**config.mk**
```make
export PLATFORM = asap7
export DESIGN_NAME = gst_mp
export DESIGN_NICKNAME = d
export VERILOG_FILES = /design/src/rtl/gst_mp.sv
export SDC_FILE = /design/constraint.sdc
export NUM_CORES = 2
export LEC_CHECK = 0
export BUFFER_PORTS_ARGS = -buffer_cell BUFx4_ASAP7_75t_R
export CAP_MARGIN = 25
export CORE_MARGIN = 1.5
export CORE_UTILIZATION = 45
export CORNER = TC
export CTS_CLUSTER_SIZE = 30
export DETAILED_ROUTE_END_ITERATION = 16
export PLACE_DENSITY = 0.66
export REMOVE_ABC_BUFFERS = 1
export SKIP_LAST_GASP = 1
export SYNTH_ARGS = -nofsm -noshare
export SYNTH_HDL_FRONTEND = slang
export SYNTH_SLANG_ARGS = --single-unit
```
**constraint.sdc**
```tcl
# times in ps, capacitances in fF
create_clock -name clk -period 455 [get_ports clk]
set_input_delay 68.25 -clock clk [delete_from_list [all_inputs] [get_ports clk]]
set_output_delay 68.25 -clock clk [all_outputs]
set_load 0.5 [all_outputs]
```
**src/rtl/gst_mp.sv**
```systemverilog
// gst_mp -- multi-port global state table.
//
// Holds the assignment of every SAT variable (2 bits each: 00 UNDEF,
// 01 TRUE, 10 FALSE) and answers clause lookups from NUM_ENGINE BCP
// engines in parallel with one cycle of latency. Unit clauses from the
// UC arbiter FIFO are drained only while every engine is idle. Conflicting
// unit assignments raise a sticky conflict flag.
//
// Ports:
//   clk, rst_n     clock, synchronous active-low reset
//   rd_req         per-engine lookup request
//   rd_cla         per-engine clause; literal k of engine e sits at
//                  bits [(e*CLA_LENGTH+k)*LIT_W +: LIT_W]
//   rd_state       per-literal state, same ordering, 2 bits per literal
//   rd_valid       rd_state valid, one cycle after rd_req
//   eng_idle       engine finished BCP for this round
//   update_finish  one-cycle pulse on every engine after a table update
//   uc_lit/uc_empty/uc_pop  first-word fall-through UC FIFO interface
//   conflict, conflict_var, conflict_clr  sticky conflict report
//   assign_cnt     number of assigned variables
//
// Optional build macro GST_MP_TRAIL_EN adds a trail of assignments and the
// bt_req/bt_num ports; a backtrack request undoes the most recent
// min(bt_num, assign_cnt) assignments, one per cycle.
module gst_mp #(
  parameter int NUM_ENGINE = 4,
  parameter int CLA_LENGTH = 3,
  parameter int NUM_VAR    = 64,
  parameter int LIT_W      = $clog2(NUM_VAR) + 1,
  localparam int VAR_W     = LIT_W - 1,
  localparam int CNT_W     = $clog2(NUM_VAR) + 1
) (
  input  logic                                 clk,
  input  logic                                 rst_n,
  input  logic [NUM_ENGINE-1:0]                rd_req,
  input  logic [NUM_ENGINE*CLA_LENGTH*LIT_W-1:0] rd_cla,
  output logic [NUM_ENGINE*CLA_LENGTH*2-1:0]   rd_state,
  output logic [NUM_ENGINE-1:0]                rd_valid,
  input  logic [NUM_ENGINE-1:0]                eng_idle,
  output logic [NUM_ENGINE-1:0]                update_finish,
  input  logic [LIT_W-1:0]                     uc_lit,
  input  logic                                 uc_empty,
  output logic                                 uc_pop,
  output logic                                 conflict,
  output logic [VAR_W-1:0]                     conflict_var,
  input  logic                                 conflict_clr,
  output logic [CNT_W-1:0]                     assign_cnt
`ifdef GST_MP_TRAIL_EN
  ,
  input  logic                                 bt_req,
  input  logic [CNT_W-1:0]                     bt_num
`endif
);

  localparam logic [2:0] S_READ    = 3'd0;
  localparam logic [2:0] S_WRITE   = 3'd1;
  localparam logic [2:0] S_FINISH  = 3'd2;
  localparam logic [2:0] S_RELEASE = 3'd3;
`ifdef GST_MP_TRAIL_EN
  localparam logic [2:0] S_UNDO    = 3'd4;
`endif

  localparam logic [1:0] ST_UNDEF = 2'b00;
  localparam logic [1:0] ST_TRUE  = 2'b01;
  localparam logic [1:0] ST_FALSE = 2'b10;

  localparam logic [LIT_W-1:0] LIT_MIN = {1'b1, {VAR_W{1'b0}}};

  // Magnitude of a literal, truncated to the variable index width.
  function automatic logic [VAR_W-1:0] lit_abs(input logic signed [LIT_W-1:0] lit);
    logic signed [LIT_W-1:0] neg;
    neg = -lit;
    return lit[LIT_W-1] ? neg[VAR_W-1:0] : lit[VAR_W-1:0];
  endfunction

  // State seen through a literal: null reads FALSE, negation swaps TRUE/FALSE.
  function automatic logic [1:0] lit_state(input logic signed [LIT_W-1:0] lit,
                                           input logic [1:0] var_st);
    if (lit == '0) return ST_FALSE;
    if (lit[LIT_W-1] && var_st != ST_UNDEF) return {var_st[0], var_st[1]};
    return var_st;
  endfunction

  logic [2:0]                        state_q, state_d;
  logic [1:0]                        table_q [NUM_VAR];
  logic [1:0]                        table_d [NUM_VAR];
  logic [NUM_ENGINE-1:0]             rd_valid_q, rd_valid_d;
  logic [NUM_ENGINE*CLA_LENGTH*2-1:0] rd_state_q, rd_state_d;
  logic                              conflict_q, conflict_d;
  logic [VAR_W-1:0]                  conflict_var_q, conflict_var_d;
  logic [CNT_W-1:0]                  assign_cnt_q, assign_cnt_d;
  logic signed [LIT_W-1:0]           rd_lit;
  logic signed [LIT_W-1:0]           wr_lit;
  logic [VAR_W-1:0]                  wr_var;
  logic [1:0]                        wr_val;
`ifdef GST_MP_TRAIL_EN
  logic [VAR_W-1:0]                  trail_q [NUM_VAR];
  logic [VAR_W-1:0]                  trail_d [NUM_VAR];
  logic [CNT_W-1:0]                  undo_rem_q, undo_rem_d;
  logic [CNT_W-1:0]                  bt_len;
  logic [CNT_W-1:0]                  top_idx;
`endif

  always_comb begin
    state_d        = state_q;
    table_d        = table_q;
    rd_valid_d     = '0;
    rd_state_d     = '0;
    conflict_d     = conflict_q;
    conflict_var_d = conflict_var_q;
    assign_cnt_d   = assign_cnt_q;
    uc_pop         = 1'b0;
    rd_lit         = '0;
    wr_lit         = uc_lit;
    wr_var         = lit_abs(wr_lit);
    wr_val         = wr_lit[LIT_W-1] ? ST_FALSE : ST_TRUE;
`ifdef GST_MP_TRAIL_EN
    trail_d        = trail_q;
    undo_rem_d     = undo_rem_q;
    bt_len         = (bt_num < assign_cnt_q) ? bt_num : assign_cnt_q;
    top_idx        = assign_cnt_q - CNT_W'(1);
`endif

    // A conflict detected below in the same cycle overrides the clear.
    if (conflict_clr) begin
      conflict_d     = 1'b0;
      conflict_var_d = '0;
    end

    case (state_q)
      S_READ: begin
        rd_valid_d = rd_req;
        for (int e = 0; e < NUM_ENGINE; e++) begin
          for (int k = 0; k < CLA_LENGTH; k++) begin
            rd_lit = rd_cla[(e*CLA_LENGTH+k)*LIT_W +: LIT_W];
            if (rd_req[e])
              rd_state_d[(e*CLA_LENGTH+k)*2 +: 2] = lit_state(rd_lit, table_q[lit_abs(rd_lit)]);
          end
        end
`ifdef GST_MP_TRAIL_EN
        if (bt_req && bt_len != '0) begin
          state_d    = S_UNDO;
          undo_rem_d = bt_len;
        end else
`endif
        if (&eng_idle) state_d = uc_empty ? S_FINISH : S_WRITE;
      end

      S_WRITE: begin
        if (uc_empty) begin
          state_d = S_FINISH;
        end else begin
          // Gated by reset so a reset mid-drain leaves the FIFO untouched.
          uc_pop = rst_n;
          if (wr_lit != '0) begin
            if (table_q[wr_var] == ST_UNDEF) begin
              table_d[wr_var] = wr_val;
              assign_cnt_d    = assign_cnt_q + CNT_W'(1);
`ifdef GST_MP_TRAIL_EN
              trail_d[assign_cnt_q[VAR_W-1:0]] = wr_var;
`endif
            end else if (table_q[wr_var] != wr_val) begin
              conflict_d = 1'b1;
              if (!conflict_q || conflict_clr) conflict_var_d = wr_var;
            end
          end
        end
      end

      S_FINISH: state_d = S_RELEASE;

      // Hold until engines drop idle so one round yields one finish pulse.
      S_RELEASE: if (eng_idle == '0) state_d = S_READ;

`ifdef GST_MP_TRAIL_EN
      S_UNDO: begin
        if (undo_rem_q != '0) begin
          table_d[trail_q[top_idx[VAR_W-1:0]]] = ST_UNDEF;
          assign_cnt_d = assign_cnt_q - CNT_W'(1);
          undo_rem_d   = undo_rem_q - CNT_W'(1);
        end
        if (undo_rem_q <= CNT_W'(1)) state_d = S_READ;
      end
`endif

      default: state_d = S_READ;
    endcase
  end

  always_ff @(posedge clk) begin
    if (!rst_n) begin
      state_q        <= S_READ;
      rd_valid_q     <= '0;
      rd_state_q     <= '0;
      conflict_q     <= 1'b0;
      conflict_var_q <= '0;
      assign_cnt_q   <= '0;
      for (int i = 0; i < NUM_VAR; i++) table_q[i] <= ST_UNDEF;
`ifdef GST_MP_TRAIL_EN
      undo_rem_q     <= '0;
`endif
    end else begin
      state_q        <= state_d;
      rd_valid_q     <= rd_valid_d;
      rd_state_q     <= rd_state_d;
      conflict_q     <= conflict_d;
      conflict_var_q <= conflict_var_d;
      assign_cnt_q   <= assign_cnt_d;
      table_q        <= table_d;
`ifdef GST_MP_TRAIL_EN
      undo_rem_q     <= undo_rem_d;
`endif
    end
  end

`ifdef GST_MP_TRAIL_EN
  // Trail contents are only meaningful below assign_cnt; no reset needed.
  always_ff @(posedge clk) trail_q <= trail_d;
`endif

  assign rd_state      = rd_state_q;
  assign rd_valid      = rd_valid_q;
  assign update_finish = {NUM_ENGINE{state_q == S_FINISH}};
  assign conflict      = conflict_q;
  assign conflict_var  = conflict_var_q;
  assign assign_cnt    = assign_cnt_q;

  // The most negative literal has no representable magnitude.
  a_uc_lit_legal: assert property (@(posedge clk) disable iff (!rst_n)
    uc_pop |-> uc_lit != LIT_MIN);

endmodule

```
**asap7_excerpts/config.mk**
```make
# From asap7/config.mk (excerpt)
# A value set with ?= is a default, which the design's own settings replace.
export DONT_USE_CELLS          = *x1p*_ASAP7* *xp*_ASAP7*
export DONT_USE_CELLS          += SDF* ICG*
export PLACE_DENSITY ?= 0.60
export MIN_ROUTING_LAYER       ?= M2
export MIN_CLK_ROUTING_LAYER   ?= M4
export MAX_ROUTING_LAYER       ?= M7
```
**asap7_excerpts/tech.lef**
```lef
# From asap7/lef/asap7_tech_1x_201209.lef (excerpt)
LAYER M1
  TYPE ROUTING ;
  DIRECTION VERTICAL ;
  PITCH 0.036 ;
  WIDTH 0.018 ;
END M1
LAYER M2
  TYPE ROUTING ;
  DIRECTION HORIZONTAL ;
  WIDTH 0.018 ;
  PITCH 0.045 0.036 ;
END M2
LAYER M3
  TYPE ROUTING ;
  DIRECTION VERTICAL ;
  PITCH 0.036 ;
  WIDTH 0.018 ;
END M3
LAYER M4
  TYPE ROUTING ;
  DIRECTION HORIZONTAL ;
  PITCH 0.048 ;
  WIDTH 0.024 ;
END M4
LAYER M5
  TYPE ROUTING ;
  DIRECTION VERTICAL ;
  PITCH 0.048 ;
  WIDTH 0.024 ;
END M5
LAYER M6
  TYPE ROUTING ;
  DIRECTION HORIZONTAL ;
  PITCH 0.064 ;
  WIDTH 0.032 ;
END M6
LAYER M7
  TYPE ROUTING ;
  DIRECTION VERTICAL ;
  PITCH 0.064 ;
  WIDTH 0.032 ;
  TYPE ROUTING ;
  DIRECTION VERTICAL ;
END M7
# From asap7/lef/asap7sc7p5t_28_R_1x_220121a.lef (excerpt)
SITE asap7sc7p5t
  CLASS CORE ;
  SIZE 0.054 BY 0.270 ;
END asap7sc7p5t
```
**asap7_excerpts/setRC.tcl**
```tcl
# From asap7/setRC.tcl (excerpt)
# kohm/um and fF/um, for estimates until the routed wires are extracted.
set_layer_rc -layer M2 -resistance 4.62311E-02 -capacitance 1.84542E-01
set_layer_rc -layer M3 -resistance 3.63251E-02 -capacitance 1.53955E-01
set_layer_rc -layer M4 -resistance 2.03083E-02 -capacitance 1.89434E-01
set_layer_rc -layer M5 -resistance 1.93005E-02 -capacitance 1.71593E-01
set_layer_rc -layer M6 -resistance 1.18619E-02 -capacitance 1.76146E-01
set_layer_rc -layer M7 -resistance 1.25311E-02 -capacitance 1.47030E-01
set_wire_rc -signal -resistance 3.23151E-02 -capacitance 1.73323E-01
set_wire_rc -clock -resistance 5.13971E-02 -capacitance 1.44549E-01
```
**asap7_excerpts/cells.lib**
```liberty
/* An excerpt, not the whole library; the values are those that the flow read. It holds, for a
   selection of cell families, the type with the most total area after synthesis. It also covers
   part of the worst setup path after layout. Some of that path's arcs have their delay table, in
   full. Units and nominal conditions, the same in each file, are given once. Everything else is
   left out. */
/* asap7/lib/NLDM/asap7sc7p5t_SEQ_RVT_TT_nldm_220123.lib */
library (asap7sc7p5t_SEQ_RVT_TT_nldm_220123) {
  delay_model : table_lookup;
  capacitive_load_unit (1,ff);
  leakage_power_unit : "1pW";
  time_unit : "1ps";
  voltage_unit : "1V";
  nom_temperature : 25;
  nom_voltage : 0.7;
  operating_conditions (PVT_0P7V_25C) {
    process : 1;
    temperature : 25;
    voltage : 0.7;
  }
  lu_table_template (delay_template_7x7) {
    variable_1 : input_net_transition;
    variable_2 : total_output_net_capacitance;
  }
  cell (DFFHQNx1_ASAP7_75t_R) {
    area : 0.2916;
    leakage_power () {
      value : 229.737;
    }
    pin (QN) {
      direction : output;
      function : "IQN";
      max_capacitance : 46.08;
      timing () {
        related_pin : "CLK";
        timing_sense : non_unate;
        timing_type : rising_edge;
        cell_rise (delay_template_7x7) {
          index_1 ("5, 10, 20, 40, 80, 160, 320");
          index_2 ("0.72, 1.44, 2.88, 5.76, 11.52, 23.04, 46.08");
          values ( \
            "46.8856, 51.7585, 59.6949, 73.0025, 96.6372, 142.289, 233.065", \
            "48.6113, 53.4897, 61.4278, 74.7336, 98.3684, 144.016, 234.801", \
            "51.8696, 56.7494, 64.6866, 77.9935, 101.628, 147.28, 238.056", \
            "57.2704, 62.1524, 70.0953, 83.3979, 107.046, 152.682, 243.462", \
            "64.7174, 69.5804, 77.5282, 90.8352, 114.478, 160.117, 250.894", \
            "74.8327, 79.7006, 87.6505, 100.964, 124.6, 170.263, 261.046", \
            "88.0252, 92.9301, 100.866, 114.184, 137.832, 183.475, 274.383" \
          );
        }
      }
    }
    pin (CLK) {
      direction : input;
      capacitance : 0.474736;
    }
    pin (D) {
      direction : input;
      capacitance : 0.558822;
    }
    ff (IQN,IQNN) {
      clocked_on : "CLK";
      next_state : "!D";
    }
  }
}
/* asap7/lib/NLDM/asap7sc7p5t_SIMPLE_RVT_TT_nldm_211120.lib.gz */
library (asap7sc7p5t_SIMPLE_RVT_TT_nldm_211120) {
  lu_table_template (delay_template_7x7_x1) {
    variable_1 : input_net_transition;
    variable_2 : total_output_net_capacitance;
  }
  cell (AND4x1_ASAP7_75t_R) {
    area : 0.10206;
    pin (Y) {
      direction : output;
      function : "(A * B * C * D)";
      max_capacitance : 46.08;
      timing () {
        related_pin : "C";
        timing_sense : positive_unate;
        timing_type : combinational;
        cell_rise (delay_template_7x7_x1) {
          index_1 ("5, 10, 20, 40, 80, 160, 320");
          index_2 ("0.72, 1.44, 2.88, 5.76, 11.52, 23.04, 46.08");
          values ( \
            "29.1227, 33.2844, 40.2622, 52.5366, 75.6765, 121.208, 212.035", \
            "30.149, 34.2981, 41.2794, 53.57, 76.6978, 122.235, 213.059", \
            "31.9729, 36.1195, 43.0939, 55.3747, 78.5189, 124.06, 214.892", \
            "35.315, 39.5005, 46.5106, 58.8373, 81.9957, 127.555, 218.387", \
            "40.4174, 44.717, 51.9098, 64.4859, 87.8195, 133.384, 224.23", \
            "48.2409, 52.7504, 60.1525, 72.8485, 96.2897, 142.225, 233.187", \
            "58.9637, 63.9087, 71.7475, 84.7409, 108.339, 154.215, 245.122" \
          );
        }
      }
    }
    pin (A) {
      direction : input;
      capacitance : 0.59462;
    }
    pin (B) {
      direction : input;
      capacitance : 0.552521;
    }
    pin (C) {
      direction : input;
      capacitance : 0.549304;
    }
    pin (D) {
      direction : input;
      capacitance : 0.567779;
    }
  }
  cell (NAND2x1_ASAP7_75t_R) {
    area : 0.08748;
    leakage_power () {
      value : 91.2355;
    }
    pin (Y) {
      direction : output;
      function : "(!A) + (!B)";
      max_capacitance : 46.08;
    }
    pin (A) {
      direction : input;
      capacitance : 0.990183;
    }
    pin (B) {
      direction : input;
      capacitance : 0.990331;
    }
  }
  cell (OR3x1_ASAP7_75t_R) {
    area : 0.08748;
    leakage_power () {
      value : 98.7865;
    }
    pin (Y) {
      direction : output;
      function : "(A) + (B) + (C)";
      max_capacitance : 46.08;
    }
    pin (A) {
      direction : input;
      capacitance : 0.591509;
    }
    pin (B) {
      direction : input;
      capacitance : 0.553062;
    }
    pin (C) {
      direction : input;
      capacitance : 0.553348;
    }
  }
  cell (OR4x1_ASAP7_75t_R) {
    area : 0.10206;
    pin (Y) {
      direction : output;
      function : "(A) + (B) + (C) + (D)";
      max_capacitance : 46.08;
      timing () {
        related_pin : "D";
        timing_sense : positive_unate;
        timing_type : combinational;
        cell_fall (delay_template_7x7_x1) {
          index_1 ("5, 10, 20, 40, 80, 160, 320");
          index_2 ("0.72, 1.44, 2.88, 5.76, 11.52, 23.04, 46.08");
          values ( \
            "36.674, 40.7448, 47.3437, 58.3922, 78.1093, 115.792, 190.54", \
            "37.6846, 41.7428, 48.3407, 59.393, 79.099, 116.809, 191.546", \
            "39.549, 43.6281, 50.2253, 61.2706, 80.98, 118.685, 193.412", \
            "42.9612, 47.0284, 53.5922, 64.6341, 84.3385, 122.039, 196.768", \
            "47.8582, 52.0525, 58.8766, 70.0989, 89.9795, 127.712, 202.461", \
            "54.7942, 59.236, 66.3184, 77.8726, 98.0583, 136.125, 210.858", \
            "65.7483, 70.5089, 78.165, 90.1969, 110.737, 148.931, 224.166" \
          );
        }
      }
    }
    pin (A) {
      direction : input;
      capacitance : 0.596175;
    }
    pin (B) {
      direction : input;
      capacitance : 0.551855;
    }
    pin (C) {
      direction : input;
      capacitance : 0.547777;
    }
    pin (D) {
      direction : input;
      capacitance : 0.567232;
    }
  }
}
```
Yosys cells after proc, flatten, opt, wreduce, memory -nomap -nowiden
Cells that the tools add are included.
- flip-flop bits (word level): 173
- input bits: 103
- output and inout port bits: 47
- word-level logic and storage cells: 381
- add/subtract/negate cells: 14
- order comparisons: 14
- eq/ne operators: 7
- muxes and demuxes: 208
- bitwise operators: 14
- reduce and logical (&&, ||, !) cells: 51
- operators with widths (operator ; count):
    $bmux W2 S6 ; 13
    $mux W2 ; 77
    $bwmux W128 ; 1
    $mux W6 ; 20
    $mux W1 ; 92
    $ge A7 B7 Y1 const B ; 13
    $not A6 Y7 ; 13
    $logic_not A7 Y1 ; 12
    $neg A6 Y6 ; 13
    $reduce_bool A2 Y1 ; 12
    $reduce_and A3 Y1 ; 5
    $logic_and A1 B1 Y1 ; 13
    $demux W2 S6 ; 1
    $pmux W3 S4 ; 1
    $mux W3 ; 3
    $reduce_and A4 Y1 ; 2
    $add A7 B1 Y7 const B ; 1
    $lt A7 B1 Y1 const B ; 1
    $reduce_bool A7 Y1 ; 1
    $eq A3 B2 Y1 const B ; 2
    $ne A2 B2 Y1 const B ; 3
    $logic_not A4 Y1 ; 1
    $eq A3 B1 Y1 const B ; 1
    $logic_not A3 Y1 ; 1
    6 further kinds ; 6

Longest topological paths before layout
- depth in word-level cells: 14
- mapped depth: 15
- mapped depth without buffers: 9

Worst setup path before layout
OpenSTA, ideal clock, no wires.
- kind: input -> register
- start point: input port uc_lit[6]
- end point: register table_q[113] (netlist name)
- library setup time: 17.9 ps
- arrival: 460.2 ps
- slack: -23.1 ps
- stages: 15
- cells stage by stage: BUFx3 -> NAND2x1 -> OR3x1 -> BUFx2 -> NAND2x1 -> BUFx3 -> BUFx2 -> AO221x1 -> OAI21x1 -> AND4x1 -> AND2x2 -> BUFx3 -> BUFx2 -> AND4x1 -> OA21x2
- longest elaborated chain between the ends: 7
- RTL lines (what ; line ; RTL):
    start: declaration ; 41 ; input logic [LIT_W-1:0] uc_lit,
    $mux W6 ; 73 ; return lit[LIT_W-1] ? neg[VAR_W-1:0] : lit[VAR_W-1:0];
    $not A6 Y7 (implied by the code) ; 156, 157 ;
    $bmux W2 S6 (tied with other cells) ; 156 ; if (table_q[wr_var] == ST_UNDEF) begin
    $mux W2 (implied by the code) / $logic_and A1 B1 Y1 (equally long branches) ; 156, 157 ;
    $mux W2, on equally long branches ; 156, 157 ;
    $logic_not A2 Y1 / $demux W2 S6 (equally long branches) ; 156, 157 ;
    $reduce_and A4 Y1 (no line) / $bwmux W128 (equally long branches) ; n/a ;
    end signal: assignment ; 209 ; table_q <= table_d;
    end: declaration ; 85 ; logic [1:0] table_q [NUM_VAR];
Several ways; a longest one is shown, not always the timed one. The select of a mux whose other input is x is not followed.
A chain may end at the register's enable or synchronous reset.

Worst setup path in the final report
- start point: register table_q[75] (netlist name)
- end point: register table_q[30] (netlist name)
- longest elaborated chain between the ends: 5
- RTL lines (what ; line):
    $bmux W2 S6 ; 156
    $mux W2 (implied by the code) (2 in series) ; 156
    $logic_not A2 Y1 ; 156
    $reduce_and A4 Y1 (no line) ; n/a
Every way passes these cells. The select of a mux whose other input is x is not followed.

The excerpt's cells in the synthesized netlist
- cells by type (cell type ; count ; area of all instances (um2)):
    OR3x1 ; 670 ; 58.612
    DFFHQNx1 ; 172 ; 50.155
    NAND2x1 ; 445 ; 38.929
    OR4x1 ; 131 ; 13.370
    AND4x1 ; 127 ; 12.962
    types not in the excerpt (34) ; 2773 ; 267.295
    total ; 4318 ; 441.322

Cell delays on the worst setup path of the routed design
With extracted wires. A load is pins plus wire; the timer also models wire resistance, so a delay can differ from the table's value at that load.
- kind: register -> register
- clock arrival at the launching flip-flop: 86.7 ps
- arcs (cell type ; timing arc ; edges ; wire delay to the input (ps) ; slew at the input (ps) ; load capacitance (fF) ; arc delay (ps)):
    DFFHQNx1 ; CLK->QN ; rise->rise ; 0.0 ; 15.6 ; 10.46 ; 92.5
    OR3x1 ; A->Y ; rise->rise ; 4.4 ; 109.1 ; 0.64 ; 28.4
    AO21x1 ; A1->Y ; rise->rise ; 0.0 ; 11.2 ; 0.89 ; 18.9
    AND4x1 ; C->Y ; rise->rise ; 0.1 ; 12.3 ; 2.49 ; 39.6
    AOI21x1 ; A2->Y ; rise->fall ; 0.6 ; 30.3 ; 0.74 ; 12.5
    OR4x1 ; C->Y ; fall->fall ; 0.1 ; 15.4 ; 2.03 ; 44.9
    OR3x1 ; B->Y ; fall->fall ; 0.1 ; 23.7 ; 5.02 ; 48.3
    BUFx6f ; A->Y ; fall->fall ; 1.4 ; 43.2 ; 19.63 ; 33.9
    OR4x1 ; D->Y ; fall->fall ; 11.0 ; 46.0 ; 1.29 ; 46.9
    AOI211x1 ; A2->Y ; fall->rise ; 0.2 ; 19.0 ; 0.86 ; 17.1
- arrival: 487.6 ps
- data required time: 517.8 ps
- slack: 30.2 ps

==> Implementation_results.wiki <==
{| class="wikitable"
! Metric !! Value
|-
| Result of the run || complete, no violations
|-
| Top cells by area in the synthesized netlist || OR3x1_ASAP7_75t_R 13%, DFFHQNx1_ASAP7_75t_R 11%, NAND2x1_ASAP7_75t_R 8.8%, BUFx2_ASAP7_75t_R 8.6%, AND2x2_ASAP7_75t_R 8.4%
|-
| Switching Share || 0.3764
|-
| Y dimension of the die || roughly 34 um
|-
| Clock Power Share || 0.275
|-
| Critical-path top delay cell || DFFHQNx1_ASAP7_75t_R
|-
| Cell count after synthesis || between 4,000 and 5,000
|-
| Nature of the critical path startpoint || flip-flop
|-
| Number of detailed-route iterations in the first pass || 5
|-
| Number of placement rows || approximately 120
|-
| WP buf/inv || 1
|-
| CP peak stage delay || between 90 and 100 ps
|-
| Final-stage net count || roughly 4,400
|-
| Maximum achievable frequency || 2354 MHz
|-
| Total DRC errors in the routed layout || 0
|-
| Placeable core region || between 900 and 1000 um2
|-
| Xor/xnor share of the synthesized area || 0.04543
|-
| Compound-Gate Fraction of Synth Area || 0.2706
|-
| Average size of a mapped cell || 0.1022 um2
|-
| Path class of the lowest-slack min-delay path || in2reg
|-
| Combinational cell fraction of total power || 0.504
|-
| Part of the Yosys area used for sequential elements || 0.1136
|-
| Share of layout cells above drive strength 1 || 0.4049
|-
| CTS tree || built
|-
| Share of Yosys cell area claimed by the top area cell type || 0.1328
|-
| 1st-iter DRT viols || 1,786
|-
| Yosys warns || 1
|-
| Area enclosed by the die boundary || approximately 1200 um2
|-
| Leading cell type in the layout, fill and taps excluded || OR3x1_ASAP7_75t_R
|-
| Largest net degree at the start of global routing || 68
|-
| Post-route fraction of the period consumed by the critical path || 0.9337
|-
| Reported leakage power || ~440 nW
|-
| Largest vdd supply drop || around 3.8 mV
|-
| Wire length on M2 || ~4.7 mm
|-
| Setup ws final || about 30 ps
|-
| Via count of the first global-routing pass || ~37,000
|-
| First-pass GRT wire length || between 20 and 25 mm
|-
| Endpoint required time on the critical path || about 520 ps
|-
| Via count of the routed design || 45,820
|-
| Reg-to-reg endpoint || table_q[30]
|-
| Area added between synthesis and finish || 7.192%
|-
| Highest signal layer in the routed design || M7
|-
| Maximum level of the CTS H-tree || 4
|-
| End of the worst hold path || rd_state[0]
|-
| Routed wl M4 || approximately 3.8 mm
|-
| R2R Path Start || table_q[75]
|-
| Final estimated routing congestion in global placement || 0.6820
|-
| Post-route minimum period || about 420 ps
|-
| TritonCTS sink count || roughly 170
|-
| Unique cell type count in the Yosys netlist || 39
|-
| Place WS || -20.96 ps
|-
| Register-to-Register Setup Slack || a little over 30 ps
|-
| Num CTS Buffers || 17
|-
| Number of max-cap violations || 0
|-
| Register share of total power || 0.221
|-
| Filler cells || ~5,300
|-
| Number of setup buffers added after CTS || 0
|-
| Final number of hold-violating endpoints || 0
|-
| Master cell of the clock root buffer || BUFx8_ASAP7_75t_R
|-
| Hold buffers post-CTS || 0
|-
| Largest delay share family, worst path || simple AND/OR/NAND/NOR gates
|-
| Number of failing setup endpoints in the final timing report || 0
|-
| Worst hold path startpoint || rd_cla[5]
|-
| Top library cells by usage in the layout, fill and taps aside || 670 x OR3x1_ASAP7_75t_R, 445 x NAND2x1_ASAP7_75t_R, 425 x AND2x2_ASAP7_75t_R
|-
| Critical path class || reg2reg
|-
| Number of cells on the worst reg-to-reg path || 9
|-
| Slew Limit Fails || 0
|-
| Least-Margin Pin Slew || 202.6 ps
|-
| CP Cell Sequence || OR3x1, AO21x1, AND4x1, AOI21x1, OR4x1, OR3x1, BUFx6f, OR4x1, AOI211x1
|-
| Number of top-level pins || 150
|-
| Wire length on M3 || around 7.9 mm
|-
| Detailed placement HPWL || about 11 mm
|-
| Unrepaired setup endpoints after global routing || no
|-
| Per-cell routed wire length || roughly 3.8 um
|-
| Power density over the cells || around 4400 nW/um2
|-
| Number of cells on the worst hold path || 3
|-
| Main combinational cell family by area after synthesis || simple AND/OR/NAND/NOR gates
|-
| Simple-gate area share of the yosys netlist || 0.4563
|-
| CP max FO || 24
|-
| Post-CTS resize count || 0
|-
| Largest area contributor in the netlist || OR3x1_ASAP7_75t_R
|-
| Register bit count reported by yosys || 172
|-
| Initial Util || 0.4546
|-
| Cell Count Post-Placement || around 4,600
|-
| Wire length reported by the detailed router || 17.80 mm
|-
| Clock transition at the register clock pins on the worst setup and hold paths after CTS || 18 ps
|-
| Maximum count of clock buffers along a single path || 2
|-
| Worst max-slew margin expressed relative to the limit || 0.3668
|-
| Arrival time worst endpoint || just under 500 ps
|-
| Net switching power || slightly below 0.0008 W
|-
| Post-Synthesis Cell Area || roughly 440 um2
|-
| Fin util || 0.4873
|-
| Sum of overflow across all layers after global routing || 0
|-
| Width of the die || 34.32 um
|-
| Adder and majority gate portion of the synthesized area || 0
|-
| Later-pin clock latency in the skew report || approximately 89 ps
|-
| Non-filler cells in the finished layout || 4,637
|-
| Internal power consumption || between 0.001 and 0.0015 W
|-
| Total inserted antenna cells || 0
|-
| Clock Skews || 12.32 ps
|-
| Drt via density || between 9 and 10
|-
| I/O Buffers || 149
|-
| Antenna Nets Post-Route || 0
|-
| Worst setup EP type || flip-flop
|-
| Global router's overall resource usage || 0.1714
|}
routing by layer:
layer / vias up / GRT usage
M3: 5676 / 0.3212
M2: 23580 / 0.3543
M6: 12 / 0
M1: 15620 / -
M7: - / 0.001596
M4: 889 / 0.08778
M5: 56 / 0.07964
how the worst max path moves through the flow:
stage                     start  slack [ps]  cells after the start             to
detailed placement    uc_lit[0]         -21                     12    table_q[30]
CTS                 table_q[75]          48                      9    table_q[30]
global placement      uc_lit[6]         -19                     12  assign_cnt[5]
global route        table_q[75]          30                      9     table_q[6]
finish              table_q[75]          30                      9    table_q[30]
floorplan             uc_lit[2]        -238                      9    table_q[32]
logic make-up after synthesis:
kind of cell    count (synthesis)
simple gates                 2244
compound gates                993
buf+inv                       784
flops                         172
xor+xnor                      125
flip-flops by register name, summed over array words and instances (netlist names):
name	count
assign_cnt	7
conflict	1
conflict_var	6
rd_state	24
rd_valid	4
state_q	2
table_q	128
Yosys cell counts:
cell type,instances
INVx2_ASAP7_75t_R,1
OA33x2_ASAP7_75t_R,12
AOI22x1_ASAP7_75t_R,18
AND3x1_ASAP7_75t_R,339
BUFx6f_ASAP7_75t_R,2
BUFx3_ASAP7_75t_R,12
NOR3x1_ASAP7_75t_R,3
OAI22x1_ASAP7_75t_R,38
AO221x1_ASAP7_75t_R,81
OA211x2_ASAP7_75t_R,316
XOR2x2_ASAP7_75t_R,36
AO22x1_ASAP7_75t_R,16
AOI221x1_ASAP7_75t_R,2
AO222x2_ASAP7_75t_R,4
XNOR2x2_ASAP7_75t_R,89
AND2x2_ASAP7_75t_R,425
AOI211x1_ASAP7_75t_R,36
OA31x2_ASAP7_75t_R,28
INVx1_ASAP7_75t_R,247
OR2x2_ASAP7_75t_R,32
AO21x2_ASAP7_75t_R,1
AND5x1_ASAP7_75t_R,34
OA21x2_ASAP7_75t_R,211
BUFx4f_ASAP7_75t_R,2
OA22x2_ASAP7_75t_R,13
AO32x1_ASAP7_75t_R,10
BUFx2_ASAP7_75t_R,520
AO33x2_ASAP7_75t_R,24
AND2x4_ASAP7_75t_R,1
OR4x1_ASAP7_75t_R,131
NOR2x1_ASAP7_75t_R,36
OAI21x1_ASAP7_75t_R,25
DFFHQNx1_ASAP7_75t_R,172
AND4x1_ASAP7_75t_R,127
NAND2x1_ASAP7_75t_R,445
OR5x1_ASAP7_75t_R,1
AO21x1_ASAP7_75t_R,149
OR3x1_ASAP7_75t_R,670
AOI21x1_ASAP7_75t_R,9
tightest hold or removal path: cells and delay by family:
kind,cells,cell delay [ps]
AO/OA/AOI/OAI,2,22
buffers and inverters,1,25
through the flow:
stage / cell area [um2] / total power (W) / TNS (ps) / hold WS [ps]
2_1_floorplan: 401.8 / 0.001256 / -30020 / 55.91
5_1_grt: 473.1 / 0.002120 / 0 / 6.663
3_3_place_gp: 463.5 / 0.001497 / -1403 / 58.16
4_1_cts: 473.1 / 0.002058 / 0 / 4.240
6_report: 473.1 / 0.002082 / 0 / 12.44
3_5_place_dp: 463.5 / 0.001501 / -1605 / 57.91
area by class of cell:
type                    instances  area (um2)  area share
multi-input cells            3362       340.8      0.7205
repair buffers                536       53.20      0.1125
flip-flops and latches        172       50.16      0.1060
inverters                     248       10.88     0.02299
well taps                     288       8.398     0.01775
clock buffers                  20       6.299     0.01331
clock inverters                11       3.310    0.006996
power by group through the flow:
stage | Sequential [W] | Clock (W) | Combinational, W
after floorplan | 0.000477 | 0 | 0.000780
after global placement | 0.000476 | 0 | 0.00102
after detailed placement | 0.000476 | 0 | 0.00102
after CTS | 0.000462 | 0.000569 | 0.00103
after global routing | 0.000461 | 0.000584 | 0.00108
final | 0.000461 | 0.000572 | 0.00105
Power figures use the tool's default switching activity.
